==> src/rtl/hdmi_timing_gen_if.sv <==
// Timing generator outputs: fetch coordinates to the renderer, controls to the TMDS encoders.
// master = timing generator, slave = renderer/encoder side.
interface hdmi_timing_gen_if #(
    parameter int CW = 12
);
    logic [CW-1:0] x;
    logic [CW-1:0] y;
    logic          fetch_valid;
    logic          VDE;
    logic [1:0]    CD;
    logic [3:0]    ctl;
    logic          preamble;
    logic          guard;
    logic          line_start;
    logic          frame_start;
    logic [7:0]    frame_cnt;

    modport master (
        output x, y, fetch_valid, VDE, CD, ctl, preamble, guard,
               line_start, frame_start, frame_cnt
    );

    modport slave (
        input  x, y, fetch_valid, VDE, CD, ctl, preamble, guard,
               line_start, frame_start, frame_cnt
    );
endinterface

==> src/rtl/hdmi_timing_gen.sv <==
// Video timing generator: h/v counters -> fetch x/y (1 clk) and encoder controls (1+PIPE_LAT clks).
// Free-running on pixclk; no backpressure, consumers must keep pace with the pixel clock.
module hdmi_timing_gen #(
    parameter int H_ACTIVE  = 640,
    parameter int H_FP      = 16,
    parameter int H_SYNC    = 96,
    parameter int H_BP      = 48,
    parameter int V_ACTIVE  = 480,
    parameter int V_FP      = 10,
    parameter int V_SYNC    = 2,
    parameter int V_BP      = 33,
    parameter bit HS_POL    = 1'b0,
    parameter bit VS_POL    = 1'b0,
    parameter int PIPE_LAT  = 2,
    parameter bit HDMI_MODE = 1'b1,
    parameter int CW        = 12
) (
    input  logic               pixclk,
    input  logic               rst,
    hdmi_timing_gen_if.master  vid
);
    localparam int H_TOTAL = H_ACTIVE + H_FP + H_SYNC + H_BP;
    localparam int V_TOTAL = V_ACTIVE + V_FP + V_SYNC + V_BP;
    localparam int NB      = 7;

    localparam logic [CW-1:0] HA_C    = CW'(H_ACTIVE);
    localparam logic [CW-1:0] HS_BEG  = CW'(H_ACTIVE + H_FP);
    localparam logic [CW-1:0] HS_END  = CW'(H_ACTIVE + H_FP + H_SYNC);
    localparam logic [CW-1:0] H_LAST  = CW'(H_TOTAL - 1);
    localparam logic [CW-1:0] PRE_BEG = CW'(H_TOTAL - 10);
    localparam logic [CW-1:0] PRE_END = CW'(H_TOTAL - 3);
    localparam logic [CW-1:0] GRD_BEG = CW'(H_TOTAL - 2);
    localparam logic [CW-1:0] VA_C    = CW'(V_ACTIVE);
    localparam logic [CW-1:0] VS_BEG  = CW'(V_ACTIVE + V_FP);
    localparam logic [CW-1:0] VS_END  = CW'(V_ACTIVE + V_FP + V_SYNC);
    localparam logic [CW-1:0] V_LAST  = CW'(V_TOTAL - 1);

    localparam logic          HS_IDLE = ~HS_POL;
    localparam logic          VS_IDLE = ~VS_POL;
    // Control word layout: {vde, vsync, hsync, preamble, guard, line_start, frame_start}
    localparam logic [NB-1:0] IDLE    = {1'b0, VS_IDLE, HS_IDLE, 4'b0000};

    if (HDMI_MODE && H_BP < 10) begin : g_chk_bp
        $error("hdmi_timing_gen: H_BP must be >= 10 when HDMI_MODE=1");
    end
    if (PIPE_LAT < 0 || PIPE_LAT > 15) begin : g_chk_lat
        $error("hdmi_timing_gen: PIPE_LAT must be in 0..15");
    end

    logic [CW-1:0] h_q, h_d, v_q, v_d, nv;
    logic [7:0]    fc_q, fc_d;
    logic [CW-1:0] x_q, x_d, y_q, y_d;
    logic          fv_q;
    logic [NB-1:0] stg_q, stg_d;
    logic          h_wrap, v_last, act, nla, hs, vs, pre, grd;

    always_comb begin
        h_wrap = (h_q == H_LAST);
        v_last = (v_q == V_LAST);
        nv     = v_last ? '0 : v_q + 1'b1;
        h_d    = h_wrap ? '0 : h_q + 1'b1;
        v_d    = h_wrap ? nv : v_q;
        fc_d   = (h_wrap && v_last) ? fc_q + 8'd1 : fc_q;

        act    = (h_q < HA_C) && (v_q < VA_C);
        hs     = (h_q >= HS_BEG && h_q < HS_END) ? HS_POL : HS_IDLE;
        vs     = (v_q >= VS_BEG && v_q < VS_END) ? VS_POL : VS_IDLE;
        // Preamble/guard sit at the tail of the line preceding an active line.
        nla    = (nv < VA_C);
        pre    = HDMI_MODE && nla && (h_q >= PRE_BEG) && (h_q <= PRE_END);
        grd    = HDMI_MODE && nla && (h_q >= GRD_BEG);

        x_d    = act ? h_q : '0;
        y_d    = act ? v_q : '0;
        stg_d  = {act, vs, hs, pre, grd,
                  (h_q == '0) && (v_q < VA_C),
                  (h_q == '0) && (v_q == '0)};
    end

    always_ff @(posedge pixclk or posedge rst) begin
        if (rst) begin
            h_q   <= '0;
            v_q   <= '0;
            fc_q  <= '0;
            x_q   <= '0;
            y_q   <= '0;
            fv_q  <= 1'b0;
            stg_q <= IDLE;
        end else begin
            h_q   <= h_d;
            v_q   <= v_d;
            fc_q  <= fc_d;
            x_q   <= x_d;
            y_q   <= y_d;
            fv_q  <= act;
            stg_q <= stg_d;
        end
    end

    logic [NB-1:0] out_w;

    if (PIPE_LAT == 0) begin : g_nodly
        assign out_w = stg_q;
    end else begin : g_dly
        logic [NB-1:0] dly_q [PIPE_LAT];
        always_ff @(posedge pixclk or posedge rst) begin
            if (rst) begin
                for (int i = 0; i < PIPE_LAT; i++) dly_q[i] <= IDLE;
            end else begin
                dly_q[0] <= stg_q;
                for (int i = 1; i < PIPE_LAT; i++) dly_q[i] <= dly_q[i-1];
            end
        end
        assign out_w = dly_q[PIPE_LAT-1];
    end

    assign vid.x           = x_q;
    assign vid.y           = y_q;
    assign vid.fetch_valid = fv_q;
    assign vid.VDE         = out_w[6];
    assign vid.CD          = {out_w[5], out_w[4]};
    assign vid.ctl         = {3'b000, out_w[3]};
    assign vid.preamble    = out_w[3];
    assign vid.guard       = out_w[2];
    assign vid.line_start  = out_w[1];
    assign vid.frame_start = out_w[0];
    assign vid.frame_cnt   = fc_q;

    a_excl: assert property (@(posedge pixclk) disable iff (rst)
        $onehot0({vid.VDE, vid.preamble, vid.guard}));
endmodule

==> src/flat_wrapper.sv <==
// flat-port wrapper written by rule: the top's interface ports become plain ports
module hdmi_timing_gen_flat 
#(
    parameter int H_ACTIVE  = 640,
    parameter int H_FP      = 16,
    parameter int H_SYNC    = 96,
    parameter int H_BP      = 48,
    parameter int V_ACTIVE  = 480,
    parameter int V_FP      = 10,
    parameter int V_SYNC    = 2,
    parameter int V_BP      = 33,
    parameter bit HS_POL    = 1'b0,
    parameter bit VS_POL    = 1'b0,
    parameter int PIPE_LAT  = 2,
    parameter bit HDMI_MODE = 1'b1,
    parameter int CW        = 12
)
  (pixclk, rst, vid_x, vid_y, vid_fetch_valid, vid_VDE, vid_CD, vid_ctl, vid_preamble, vid_guard, vid_line_start, vid_frame_start, vid_frame_cnt);
  hdmi_timing_gen_if #(.CW(CW)) vid_i ();
  input  logic pixclk;
  input  logic rst;
  output wire logic [$bits(vid_i.x)-1:0] vid_x;
  output wire logic [$bits(vid_i.y)-1:0] vid_y;
  output wire logic [$bits(vid_i.fetch_valid)-1:0] vid_fetch_valid;
  output wire logic [$bits(vid_i.VDE)-1:0] vid_VDE;
  output wire logic [$bits(vid_i.CD)-1:0] vid_CD;
  output wire logic [$bits(vid_i.ctl)-1:0] vid_ctl;
  output wire logic [$bits(vid_i.preamble)-1:0] vid_preamble;
  output wire logic [$bits(vid_i.guard)-1:0] vid_guard;
  output wire logic [$bits(vid_i.line_start)-1:0] vid_line_start;
  output wire logic [$bits(vid_i.frame_start)-1:0] vid_frame_start;
  output wire logic [$bits(vid_i.frame_cnt)-1:0] vid_frame_cnt;
  assign vid_x = vid_i.x;
  assign vid_y = vid_i.y;
  assign vid_fetch_valid = vid_i.fetch_valid;
  assign vid_VDE = vid_i.VDE;
  assign vid_CD = vid_i.CD;
  assign vid_ctl = vid_i.ctl;
  assign vid_preamble = vid_i.preamble;
  assign vid_guard = vid_i.guard;
  assign vid_line_start = vid_i.line_start;
  assign vid_frame_start = vid_i.frame_start;
  assign vid_frame_cnt = vid_i.frame_cnt;
  hdmi_timing_gen #(.H_ACTIVE(H_ACTIVE), .H_FP(H_FP), .H_SYNC(H_SYNC), .H_BP(H_BP), .V_ACTIVE(V_ACTIVE), .V_FP(V_FP), .V_SYNC(V_SYNC), .V_BP(V_BP), .HS_POL(HS_POL), .VS_POL(VS_POL), .PIPE_LAT(PIPE_LAT), .HDMI_MODE(HDMI_MODE), .CW(CW)) u_core (.pixclk(pixclk), .rst(rst), .vid(vid_i));
endmodule
==> config.mk <==
export PLATFORM = ihp-sg13g2
export DESIGN_NAME = hdmi_timing_gen_flat
export DESIGN_NICKNAME = d
export VERILOG_FILES = /design/src/rtl/hdmi_timing_gen_if.sv /design/src/rtl/hdmi_timing_gen.sv /design/src/flat_wrapper.sv
export SDC_FILE = /design/constraint.sdc
export NUM_CORES = 1
export LEC_CHECK = 0
export ABC_AREA = 1
export ABC_CLOCK_PERIOD_IN_PS = 2650
export BUFFER_PORTS_ARGS = -buffer_cell sg13g2_buf_4
export CAP_MARGIN = 0
export CORE_MARGIN = 18
export CORE_UTILIZATION = 57
export DETAILED_ROUTE_END_ITERATION = 8
export PLACE_DENSITY = 0.83
export SYNTH_ARGS = -nofsm -noshare
export SYNTH_HDL_FRONTEND = slang
export SYNTH_SLANG_ARGS = --single-unit
==> constraint.sdc <==
create_clock -name pixclk -period 2.65 [get_ports pixclk]
set_input_delay 0.265 -clock pixclk [delete_from_list [all_inputs] [get_ports pixclk]]
set_output_delay 0.265 -clock pixclk [all_outputs]
set_load 0.02 [all_outputs]
; Word-level counts from Yosys, hierarchy flattened
; Index checks and enable logic that the tools add are counted.
[word_totals]
register_bits = 78
inputBits = 2
out_inout_bits = 44
word_cells = 41
[op_classes]
addsub = 3
magnitude_cmp = 10
n_eq_ne = 2
mux = 6
reduce_logical = 11
[op_table]
columns = operator, count
row1 = 12-bit two-way mux, 4
row2 = 12-bit by 10-bit greater-or-equal comparator with 1-bit output (second input constant), 3
row3 = 12-bit by 9-bit less-than comparator with 1-bit output (second input constant), 3
row4 = 12-bit by 1-bit adder with 12-bit output (second input constant), 2
row5 = 12-bit by 10-bit equality test with 1-bit output (second input constant), 2
row6 = 12-bit zero test, 2
row7 = 12-bit by 10-bit less-than comparator with 1-bit output (second input constant), 2
row8 = 12-bit by 9-bit greater-or-equal comparator with 1-bit output (second input constant), 1
row9 = 12-bit by 10-bit <= comparator with 1-bit output (second input constant), 1
row10 = 1-bit logical AND, 9
row11 = 8-bit by 1-bit adder with 8-bit output (second input constant), 1
row12 = 1-bit two-way mux, 2

; Logic depth before layout (Yosys ltp)
; Gate-level depths: netlist of run 1.
[depth]
depth_word = 5
mapped_depth = 10
mapped_depth_nobuf = 10

; Worst setup path after synthesis of run 1
; Ideal clock, no wire load.
[synth_path]
path_type = flip-flop to flip-flop
start = register u_core.h_q[7]
end = register u_core.fc_q[4] (netlist: u_core.vid.frame_cnt[4])
setup_time_ns = 0.125
t_arrival_ns = 0.979
required_time_ns = 2.525
setup_slack_ns = 1.546
stages_incl_launch_ff = 9
path_buffers = 1
period_less_slack_ns = 1.104
path_cell_list = dfrbpq_1 -> nor2_2 -> nand3_1 -> nor3_2 -> nand2_2 -> buf_4 -> nor2_2 -> nand2_2 -> xnor2_1
[synth_between]
elab_chain_cells = 2
[synth_rtl]
columns = element, line
row1 = from (decl), hdmi_timing_gen.sv:50  ; logic [CW-1:0] h_q, h_d, v_q, v_d, nv;
row2 = from (signal assigned), hdmi_timing_gen.sv:82  ; h_q <= '0;
row3 = from (signal assigned), hdmi_timing_gen.sv:90  ; h_q <= h_d;
row4 = 12-bit by 10-bit equality test with 1-bit output, hdmi_timing_gen.sv:58  ; h_wrap = (h_q == H_LAST);
row5 = 1-bit logical AND, hdmi_timing_gen.sv:63  ; fc_d = (h_wrap && v_last) ? fc_q + 8'd1 : fc_q;
row6 = to (signal assigned), hdmi_timing_gen.sv:84  ; fc_q <= '0;
row7 = to (signal assigned), hdmi_timing_gen.sv:92  ; fc_q <= fc_d;
row8 = to (decl), hdmi_timing_gen.sv:51  ; logic [7:0] fc_q, fc_d;
; Every way passes these cells.
; A chain may end at the register's enable or synchronous reset.

; Worst setup path in the final report of run 1
[layout_path]
start = register u_core.h_q[10]
end = register u_core.v_q[8]
[layout_between]
elab_chain_cells = 1
[layout_rtl]
columns = element, line
row1 = 12-bit by 10-bit equality test with 1-bit output, hdmi_timing_gen.sv:58
row2 = to (signal assigned), hdmi_timing_gen.sv:91  ; v_q <= v_d;
row3 = to (decl), hdmi_timing_gen.sv:50
; Every way passes these cells.

==> flow_summary_export.csv, run 1 <==
group,metric,value,unit
floorplan,taps,0,
grt,metal4_usage,0.133,%
power,powerDensity,345,mW/mm^2
clocking,cts_tree,"built",
sta,layout_min_cycle_time,1.49,ns
place,io_buffers,37,
clocking,clock_latency,0.33,ns
route,drt_first_pass_iters,4,
worst_hold_path,hold_path_class,"reg -> reg",
sta,slew_headroom,87.6,%
clocking,cts.sinks,72,
logic_synthesis,synthTopCellsByArea,"dfrbpq_1 65%, nand2_1 6.0%, nor2_1 5.0%",
sta,tightest_slew,0.311,ns
grt,use_metal3,11.0,%
route,vias_per_cell,5.62,
logic_synthesis,synthMuxAreaShare,0,%
clocking,clk_pin_slew,0.03,ns
logic_synthesis,yosysTopAreaCellShare,65.2,%
logic_synthesis,yosysSeqAreaShare,65.2,%
sta,clock_skew,0.00495,ns
job,maxCapViolations,0,
clocking,cts_resized,0,
grt,grt_use_metal2,17.0,%
floorplan,initial_utilization,59.0,%
logic_synthesis,synth-xor-area-share,5.37,%
place,place_hpwl,6170,um
setup_path,critPathLaunch,"u_core.h_q[10]$_DFF_PP0_",
grt,grt_pass1_wl,13300,um
clocking,clk_path_buf_depth,2,
sta,hold_ws,0.192,ns
final_layout,nNetsFinal,359,
worst_hold_path,hp-start,"u_core.stg_q[3]$_DFF_PP0_",
final_layout,area_growth,18.9,%
setup_path,cp_max_fo,8,
setup_path,worstPathArrival,1.69,ns
logic_synthesis,synth-simple-area-share,21.3,%
logic_synthesis,synth-seq-cells,72,
floorplan,dieWidth,133,um
logic_synthesis,synth_cells,293,
setup_path,reg2reg_from,"u_core.h_q[10]$_DFF_PP0_",
route,ant_nets,0,
floorplan,std_cell_rows,25,
setup_path,crit_required,2.85,ns
logic_synthesis,synth_cell_types,26,
final_layout,layout-drive-gt1-share,18.2,%
logic_synthesis,yosysWarnings,1,
sta,rsz0062_at_grt,"false",
logic_synthesis,syn_area,0.00541,sq mm
grt,grt_pass1_vias,2083,
setup_path,reg2regPathDepth,9,
grt,overflow,0,
final_layout,final_cell_mix,"72 x dfrbpq_1, 45 x nand2_1, 39 x inv_1",
setup_path,critical_path_class,"reg -> reg",
floorplan,coreArea,0.00916,sq mm
sta,period_share,56.2,%
clocking,cts_setup_buffers,0,
floorplan,die_area,0.0178,sq mm
place,gp_congestion,0.482,
route,drc_errors,0,
clocking,cts_htree_levels,4,
floorplan,die-height,133,um
route,num_vias,2041,
logic_synthesis,synth_area_per_cell,18.5,sq um
logic_synthesis,synth_top_area_cell,"dfrbpq_1",
grt,antenna_found_initial,0,
sta,hold_viol_final,0,
clocking,cts-root-buf,"buf_4",
sta,fmax,671,MHz
setup_path,start_kind,"flop",
grt,grt_use_total,6.84,%
sta,fin_setup_tns,0,ns
power,leakagePower,212,nW
route,wl,8070,um
final_layout,final_common_cell,"dfrbpq_1",
grt,busiest_layer,"Metal2",
clocking,cts-hold-fix-buffers,0,
final_layout,antennaDiodeCount,0,
route,drt_iter0_drc,134,
setup_path,critPathCaptureType,"flop",
sta,slew_viol_final,0,
route,wl_per_cell,22.2,um
sta,finalSetupViolCount,0,
grt,grt_max_degree,17,
clocking,numCtsBuffers,17,
outcome,status,"finished with violations",
logic_synthesis,synth_comb_area_leader,"simple AND/OR/NAND/NOR gates",
sta,drv_fanout,1,
power,peakVddDrop,0.00537,V
logic_synthesis,synth_compound_area_share,2.72,%
floorplan,io_pins,46,
worst_hold_path,holdPathStages,0,
outcome,violations,"max-fanout violations",
[layout make-up]
class                      count  area (sq um)
clock buffer                  17           392
tie                            8          58.1
fill                         418          2730
inverter                      33           183
timing repair buffer          51           639
sequential                    72          3530
clock inverter                 8          43.5
multi-input combinational    174          1590
[synthesized netlist by cell type]
| library cell | n |
|---|---|
| a22oi_1 | 1 |
| nand3b_1 | 1 |
| xnor2_1 | 16 |
| xor2_1 | 4 |
| dfrbpq_1 | 72 |
| inv_2 | 2 |
| and3_1 | 1 |
| nor2b_1 | 5 |
| inv_1 | 31 |
| buf_2 | 1 |
| buf_4 | 1 |
| nor4_1 | 4 |
| a21oi_1 | 5 |
| nand2b_2 | 1 |
| nor3_2 | 1 |
| nand2_1 | 45 |
| nand2b_1 | 4 |
| nor2_1 | 37 |
| nand2_2 | 4 |
| tielo | 1 |
| nand3_1 | 12 |
| nor2_2 | 4 |
| nand4_1 | 3 |
| buf_1 | 11 |
| o21ai_1 | 10 |
| nor3_1 | 16 |
[flip-flops by register name, summed over array words and instances, names as in the netlist]
register,flops
u_core.g_dly.dly_q,7
u_core.h_q,12
u_core.v_q,12
u_core.out_w,7
u_core.vid.x,10
u_core.vid.y,9
u_core.stg_q,6
u_core.vid.fetch_valid,1
u_core.vid.frame_cnt,8
[logic make-up (layout without fill, tap and decap cells)]
kind of cell,Yosys count,after routing
buffers and inverters,46,109
AND/OR/NAND/NOR,138,138
other,1,8
XOR/XNOR,20,20
AO/OA/AOI/OAI,16,16
flip-flops,72,72
[power by group]
| group | switching (mW) | internal, mW |
|---|---|---|
| registers | 0 | 1.45 |
| logic | 0.0189 | 0.00317 |
| clock network | 0.281 | 0.463 |
| total | 0.300 | 1.92 |
[stage by stage]
step	instance area [sq um]	power (mW)	std cells	utilization, %	setup slack (ns)
floorplan	5460	1.49	300	-	0.923
global placement	5990	1.49	338	65.4	1.32
detailed placement	5990	1.49	338	65.4	1.21
CTS	6430	2.23	363	70.2	1.19
global route	6430	2.29	363	70.2	1.02
finish	6430	2.22	363	70.2	1.16
[routing by layer]
layer / vias to the layer above / wire length (um)
Metal5: - / 0
Metal4: 0 / 261
Metal3: 49 / 3730
Metal2: 888 / 4080
Metal1: 1104 / -
[worst max-delay path, stage by stage, from the launching register on]
cell and delay (ns):
dfrbpq_1 0.20, nor2_2 0.10, nand3_1 0.19, nor3_2 0.15
nand2_2 0.11, buf_1 0.17, inv_2 0.13, nand2b_2 0.10
nor2_1 0.11, xnor2_1 0.10
[worst paths after layout]
kind / end / slack, ns
setup / recovery: u_core.v_q[8]$_DFFE_PP0P_ / 1.16
hold / removal: u_core.g_dly.dly_q[10]$_DFF_PP0_ / 0.19
setup reg to reg: u_core.v_q[8]$_DFFE_PP0P_ / 1.16
hold reg to reg: u_core.g_dly.dly_q[10]$_DFF_PP0_ / 0.19
max in group asynchronous: u_core.vid.frame_cnt[0]$_DFFE_PP0P_ / 1.65
min in group asynchronous: u_core.stg_q[2]$_DFF_PP0_ / 0.29
Note: power is estimated with default switching activity, not from simulation.
==> inputs of run 2 (changes only) <==
--- a/config.mk
+++ b/config.mk
@@ -6,13 +6,13 @@
 export NUM_CORES = 1
 export LEC_CHECK = 0
 export ABC_AREA = 1
-export ABC_CLOCK_PERIOD_IN_PS = 2650
+export ABC_CLOCK_PERIOD_IN_PS = 1200
 export BUFFER_PORTS_ARGS = -buffer_cell sg13g2_buf_4
 export CAP_MARGIN = 0
 export CORE_MARGIN = 18
-export CORE_UTILIZATION = 57
+export CORE_UTILIZATION = 50
 export DETAILED_ROUTE_END_ITERATION = 8
-export PLACE_DENSITY = 0.83
+export PLACE_DENSITY = 0.77
 export SYNTH_ARGS = -nofsm -noshare
 export SYNTH_HDL_FRONTEND = slang
 export SYNTH_SLANG_ARGS = --single-unit
==> constraint.sdc (replaced) <==
create_clock -name pixclk -period 1.2 [get_ports pixclk]
set_input_delay 0.12 -clock pixclk [delete_from_list [all_inputs] [get_ports pixclk]]
set_output_delay 0.12 -clock pixclk [all_outputs]
set_load 0.02 [all_outputs]
==> run 2 against run 1 <==
Compared with the run above:
- the flow still finishes with violations (max-fanout violations)
- cell count grew 10%
- global-route usage shrank 0.48 points
- sequential share of layout area shrank 3.1 points
- final area grew 6.5%
- clock skew shrank 0.0012 ns
- worst hold slack lost 0.024 ns
==> flow_summary_export.csv, run 2 (synthesis results as in run 1) <==
group,metric,value,unit
outcome,status,"finished with violations",
outcome,violations,"max-fanout violations",
final_layout,area_growth,26.7,%
setup_path,crit_required,1.40,ns
final_layout,n_fill_cell,512,
setup_path,critical_path_class,"reg -> reg",
sta,fmax,840,MHz
grt,grt_max_degree,17,
clocking,cts-root-buf,"buf_4",
sta,period_share,99.2,%
sta,fin_setup_tns,0,ns
power,combPwrFrac,1.1,%
floorplan,die_area,0.0196,sq mm
floorplan,die-height,140,um
setup_path,reg2reg_slack,0.01,ns
route,ant_nets,0,
setup_path,reg2regPathDepth,7,
sta,rsz0062_at_grt,"true",
place,gp_congestion,0.469,
grt,grt_pass1_vias,2296,
sta,layout_min_cycle_time,1.19,ns
place,place_hpwl,6250,um
clocking,cts_tree,"built",
route,dr.max_layer_used,"Metal5",
sta,drv_fanout,1,
final_layout,final_cell_mix,"60 x dfrbpq_1, 41 x nand2_1, 39 x buf_4, 39 x buf_1, 35 x nor2_1",
setup_path,critPathCaptureType,"flop",
power,powerDensity,719,mW/mm^2
place,io_buffers,37,
setup_path,endpoint,"u_core.stg_q[3]$_DFF_PP0_",
final_layout,nNetsFinal,396,
power,p_int,4.24,mW
setup_path,cp_max_fo,4,
route,drt_iter0_drc,140,
route,wl,8610,um
clocking,numCtsBuffers,17,
sta,finalSetupViolCount,0,
sta,tightest_slew,0.194,ns
setup_path,worstPathArrival,1.39,ns
final_layout,final_common_cell,"dfrbpq_1",
grt,grt_pass1_wl,13800,um
setup_path,start_kind,"flop",
grt,overflow,0,
sta,hold_ws,0.168,ns
route,wl_metal3,3760,um
floorplan,coreArea,0.0106,sq mm
route,metal4_length,283,um
floorplan,io_pins,46,
final_layout,fin_cells,400,
power,pwr-share-clk,33.8,%
setup_path,r2r-end,"u_core.stg_q[3]$_DFF_PP0_",
grt,grt_use_total,6.36,%
power,totalPowerFinal,4.93,mW
clocking,cts.sinks,72,
floorplan,dieWidth,140,um
place,place_inst,359,
power,peakVddDrop,0.00885,V
worst_hold_path,hold_path_class,"in -> async",
clocking,cts_htree_levels,4,
setup_path,critPathLaunch,"u_core.v_q[4]$_DFFE_PP0P_",
power,p_switching,0.685,mW
sta,clock_skew,0.00372,ns
floorplan,std_cell_rows,27,
floorplan,initial_utilization,51.1,%
route,drt_first_pass_iters,4,
route,wl_per_cell,21.5,um
clocking,clock_latency,0.33,ns
power,leakagePower,280,nW
setup_path,reg2reg_from,"u_core.v_q[4]$_DFFE_PP0P_",
clocking,clk_path_buf_depth,2,
job,maxCapViolations,0,
route,wl_metal2,4560,um
sta,fin_ws,0.00989,ns
power,pwr-share-seq,65.1,%
route,vias_per_cell,5.55,
sta,slew_headroom,92.3,%
place,place_ws,-0.0781,ns
final_layout,layout-drive-gt1-share,26.8,%
clocking,clk_pin_slew,0.03,ns
sta,hold_viol_final,0,
final_layout,antennaDiodeCount,0,
grt,antenna_found_initial,0,
sta,slew_viol_final,0,
power,power.share.switching,13.9,%
floorplan,taps,0,
route,num_vias,2218,
route,drc_errors,0,
[run 2: cell types whose count changed in the layout (fill, tap and decap cells not counted), sizes merged]
cell  change
buf      +37
[run 2: through the flow]
stage	utilization [%]	area, sq um
2_1_floorplan	-	5460
3_3_place_gp	58.5	6190
3_5_place_dp	58.5	6190
4_1_cts	62.8	6640
5_1_grt	64.7	6850
6_report	64.7	6850
[run 2: how the worst min path moves through the flow]
stage,from,end,slack (ns),cells after the start
floorplan,u_core.stg_q[3]$_DFF_PP0_,u_core.g_dly.dly_q[10]$_DFF_PP0_,0.18,0
global placement,u_core.stg_q[4]$_DFF_PP1_,u_core.g_dly.dly_q[11]$_DFF_PP1_,0.18,0
detailed placement,u_core.g_dly.dly_q[12]$_DFF_PP1_,u_core.out_w[5]$_DFF_PP1_,0.18,0
CTS,rst,u_core.out_w[5]$_DFF_PP1_,0.16,3
global route,rst,u_core.out_w[1]$_DFF_PP0_,0.17,3
finish,rst,u_core.out_w[1]$_DFF_PP0_,0.17,3
[run 2: final cells by class]
type                       instances  area (sq um)  area share (%)
tie                                8          58.1           0.847
timing repair buffer              88           963            14.1
sequential                        72          3550            51.8
multi-input combinational        174          1650            24.1
clock buffer                      17           392            5.72
inverter                          33           196            2.86
clock inverter                     8          43.5           0.636
[run 2: metal layers]
layer | track usage (%) | vias up
Metal3 | 10.3 | 55
Metal4 | 0.0957 | 2
Metal2 | 15.7 | 982
Metal5 | 0 | -
Metal1 | - | 1179
[run 2: worst max-delay path, cell delays in order, from the launching register on]
cell	delay, ns
dfrbpq_2	0.22
nand3_1	0.13
nor2_2	0.12
nand4_1	0.17
buf_1	0.11
nand2_1	0.06
nand3_1	0.15
nor3_2	0.10
[run 2: what timing repair did]
item                       in CTS  in global routing
setup endpoints to repair       4                 28
pin swaps                       1                 12
hold buffers                    0                  0
setup buffers                   1                 15
cloned                          0                  0
hold endpoints to repair        0                  0
resized for setup               2                 30
[run 2: power by group through the flow]
stage	clock network [mW]	logic (mW)	registers (mW)
2_1_floorplan	0	0.0371	3.24
3_3_place_gp	0	0.0522	3.24
3_5_place_dp	0	0.0527	3.24
4_1_cts	1.69	0.0535	3.21
5_1_grt	1.79	0.0603	3.21
6_report	1.67	0.0537	3.21
==> inputs of run 3 (changes only) <==
--- a/config.mk
+++ b/config.mk
@@ -9,8 +9,10 @@
 export ABC_CLOCK_PERIOD_IN_PS = 1200
 export BUFFER_PORTS_ARGS = -buffer_cell sg13g2_buf_4
 export CAP_MARGIN = 0
+export CORE_ASPECT_RATIO = 0.5
 export CORE_MARGIN = 18
 export CORE_UTILIZATION = 50
+export CTS_CLUSTER_SIZE = 7
 export DETAILED_ROUTE_END_ITERATION = 8
 export PLACE_DENSITY = 0.77
 export SYNTH_ARGS = -nofsm -noshare
==> run 3 against run 2 <==
Compared with the run above:
- the run still ends with max-fanout violations unresolved
- die area is 2.3% higher
- via count is 2.8% higher
- final area is 4.6% higher
- first-iteration DRC count is 37% higher
- power is 23% higher
- combinational power hardly changed
- clock power is 68% higher
- sequential cell count stayed put
- non-clock buffer count is 8 lower
- critical path type unchanged
- largest power group unchanged
==> flow_summary_export.csv, run 3 (synthesis results as in run 1) <==
group,metric,value,unit
outcome,status,"finished with violations",
outcome,violations,"max-fanout violations",
grt,grt_use_total,6.21,%
floorplan,std_cell_rows,19,
power,leakagePower,272,nW
sta,slew_viol_final,0,
floorplan,die-height,110,um
final_layout,antennaDiodeCount,0,
setup_path,cpMaxStageDelayCell,"dfrbpq_2",
power,p_switching,0.838,mW
sta,fin_setup_tns,0,ns
sta,drv_fanout,1,
power,pwr-share-clk,46.2,%
sta,period_share,98.2,%
sta,finalSetupViolCount,0,
place,io_buffers,37,
grt,grt_pass1_wl,14000,um
sta,fin_ws,0.0214,ns
sta,tightest_slew,0.241,ns
floorplan,initial_utilization,51.4,%
place,place_hpwl,6400,um
power,powerDensity,848,mW/mm^2
floorplan,io_pins,46,
clocking,cts_htree_levels,4,
grt,antenna_found_initial,0,
sta,layout_min_cycle_time,1.18,ns
power,power.share.switching,13.8,%
sta,slew_headroom,90.4,%
route,num_vias,2281,
route,wl_per_cell,22.9,um
sta,fmax,848,MHz
route,drt_iter0_drc,192,
grt,grt_max_degree,17,
clocking,clk_pin_slew,0.03,ns
power,pwr-share-seq,52.9,%
power,p_int,5.24,mW
setup_path,worstPathArrival,1.35,ns
clocking,clk_path_buf_depth,2,
floorplan,coreArea,0.0105,sq mm
place,gp_congestion,0.522,
final_layout,layout-drive-gt1-share,28.3,%
final_layout,final_cell_mix,"61 x dfrbpq_1, 38 x buf_4, 36 x nand2_1",
grt,overflow,0,
route,drc_errors,0,
clocking,cts.sinks,72,
final_layout,nNetsFinal,388,
route,vias_per_cell,5.82,
setup_path,critPathCaptureType,"flop",
route,drt_first_pass_iters,4,
floorplan,dieWidth,183,um
final_layout,final_common_cell,"dfrbpq_1",
setup_path,crit_required,1.38,ns
sta,hold_ws,0.0933,ns
floorplan,die_area,0.0201,sq mm
clocking,cts_tree,"built",
sta,rsz0062_at_grt,"true",
clocking,clock_latency,0.29,ns
final_layout,multi_input_area,0.00167,sq mm
final_layout,area_growth,32.5,%
route,wl,8980,um
grt,grt_pass1_vias,2296,
clocking,numCtsBuffers,17,
final_layout,post-route-util,68.1,%
final_layout,n_fill_cell,461,
setup_path,critical_path_class,"reg -> reg",
setup_path,max_stage_delay,0.19,ns
worst_hold_path,hold_path_class,"in -> async",
setup_path,worst_path_most_repeated_cell,"nand2_1",
clocking,cts-root-buf,"buf_8",
sta,clock_skew,0.00470,ns
floorplan,taps,0,
power,totalPowerFinal,6.07,mW
job,maxCapViolations,0,
setup_path,path_cells,"nor2_2 > buf_1 > nand2_1 > nor2_1 > nand3_1 > nor2_2 > nand2_2 > nand2_1 > nand2_1",
route,ant_nets,0,
setup_path,start_kind,"flop",
sta,hold_viol_final,0,
power,combPwrFrac,0.9,%
place,place_ws,-0.0323,ns
power,peakVddDrop,0.00904,V
setup_path,cp_max_fo,4,
setup_path,reg2reg_slack,0.02,ns
final_layout,regArea,0.00355,sq mm
-- run 3: worst paths after layout --
check	startpoint	to	cells after the start
worst min register to register	u_core.stg_q[1]$_DFF_PP0_	u_core.g_dly.dly_q[8]$_DFF_PP0_	0
min in group pixclk	u_core.stg_q[1]$_DFF_PP0_	u_core.g_dly.dly_q[8]$_DFF_PP0_	0
max in group asynchronous	rst	u_core.vid.frame_cnt[7]$_DFFE_PP0P_	4
worst min-delay path	rst	u_core.g_dly.dly_q[7]$_DFF_PP0_	2
worst max register to register	u_core.h_q[11]$_DFF_PP0_	u_core.vid.frame_cnt[7]$_DFFE_PP0P_	9
worst max-delay path	u_core.h_q[11]$_DFF_PP0_	u_core.vid.frame_cnt[7]$_DFFE_PP0P_	9
-- run 3: layout make-up --
cell class / count / area share [%]
inverters: 33 / 2.68
clock inverters: 8 / 0.608
clock buffers: 17 / 10.5
tie cells: 8 / 0.810
repair buffers: 80 / 12.6
multi-input cells: 174 / 23.3
flip-flops and latches: 72 / 49.5
-- run 3: power groups by stage --
stage	Sequential (mW)	Combinational [mW]	Clock [mW]
6_report	3.21	0.0535	2.81
5_1_grt	3.21	0.0592	2.96
4_1_cts	3.21	0.0530	2.85
3_5_place_dp	3.24	0.0525	0
3_3_place_gp	3.24	0.0508	0
2_1_floorplan	3.24	0.0371	0
-- run 3: metal layers --
metal | track usage [%] | vias to the layer above | routed length (um)
Metal1 | - | 1164 | -
Metal2 | 15.8 | 1042 | 4700
Metal4 | 0.362 | 0 | 482
Metal5 | 0 | - | 0
Metal3 | 9.51 | 75 | 3790
-- run 3: worst max-delay path, delay by kind of cell (launching register included) --
kind / cells / cell delay [ns]
buffers and inverters: 1 / 0.11
DFF: 1 / 0.19
and+or+nand+nor: 8 / 0.75
-- run 3: per-stage QoR --
step | cell area [sq um] | std cells
CTS | 6960 | 382
global route | 7170 | 392
finish | 7170 | 392
floorplan | 5460 | 300
global placement | 6160 | 356
detailed placement | 6160 | 356
-- run 3: timing repair --
action,4_1_cts,5_1_grt
endpoints found under the setup margin,2,40
hold buffers,0,0
pin swaps,0,17
gates cloned,0,0
endpoints found under the hold margin,0,0
gates resized for setup,1,37
setup buffers,1,10
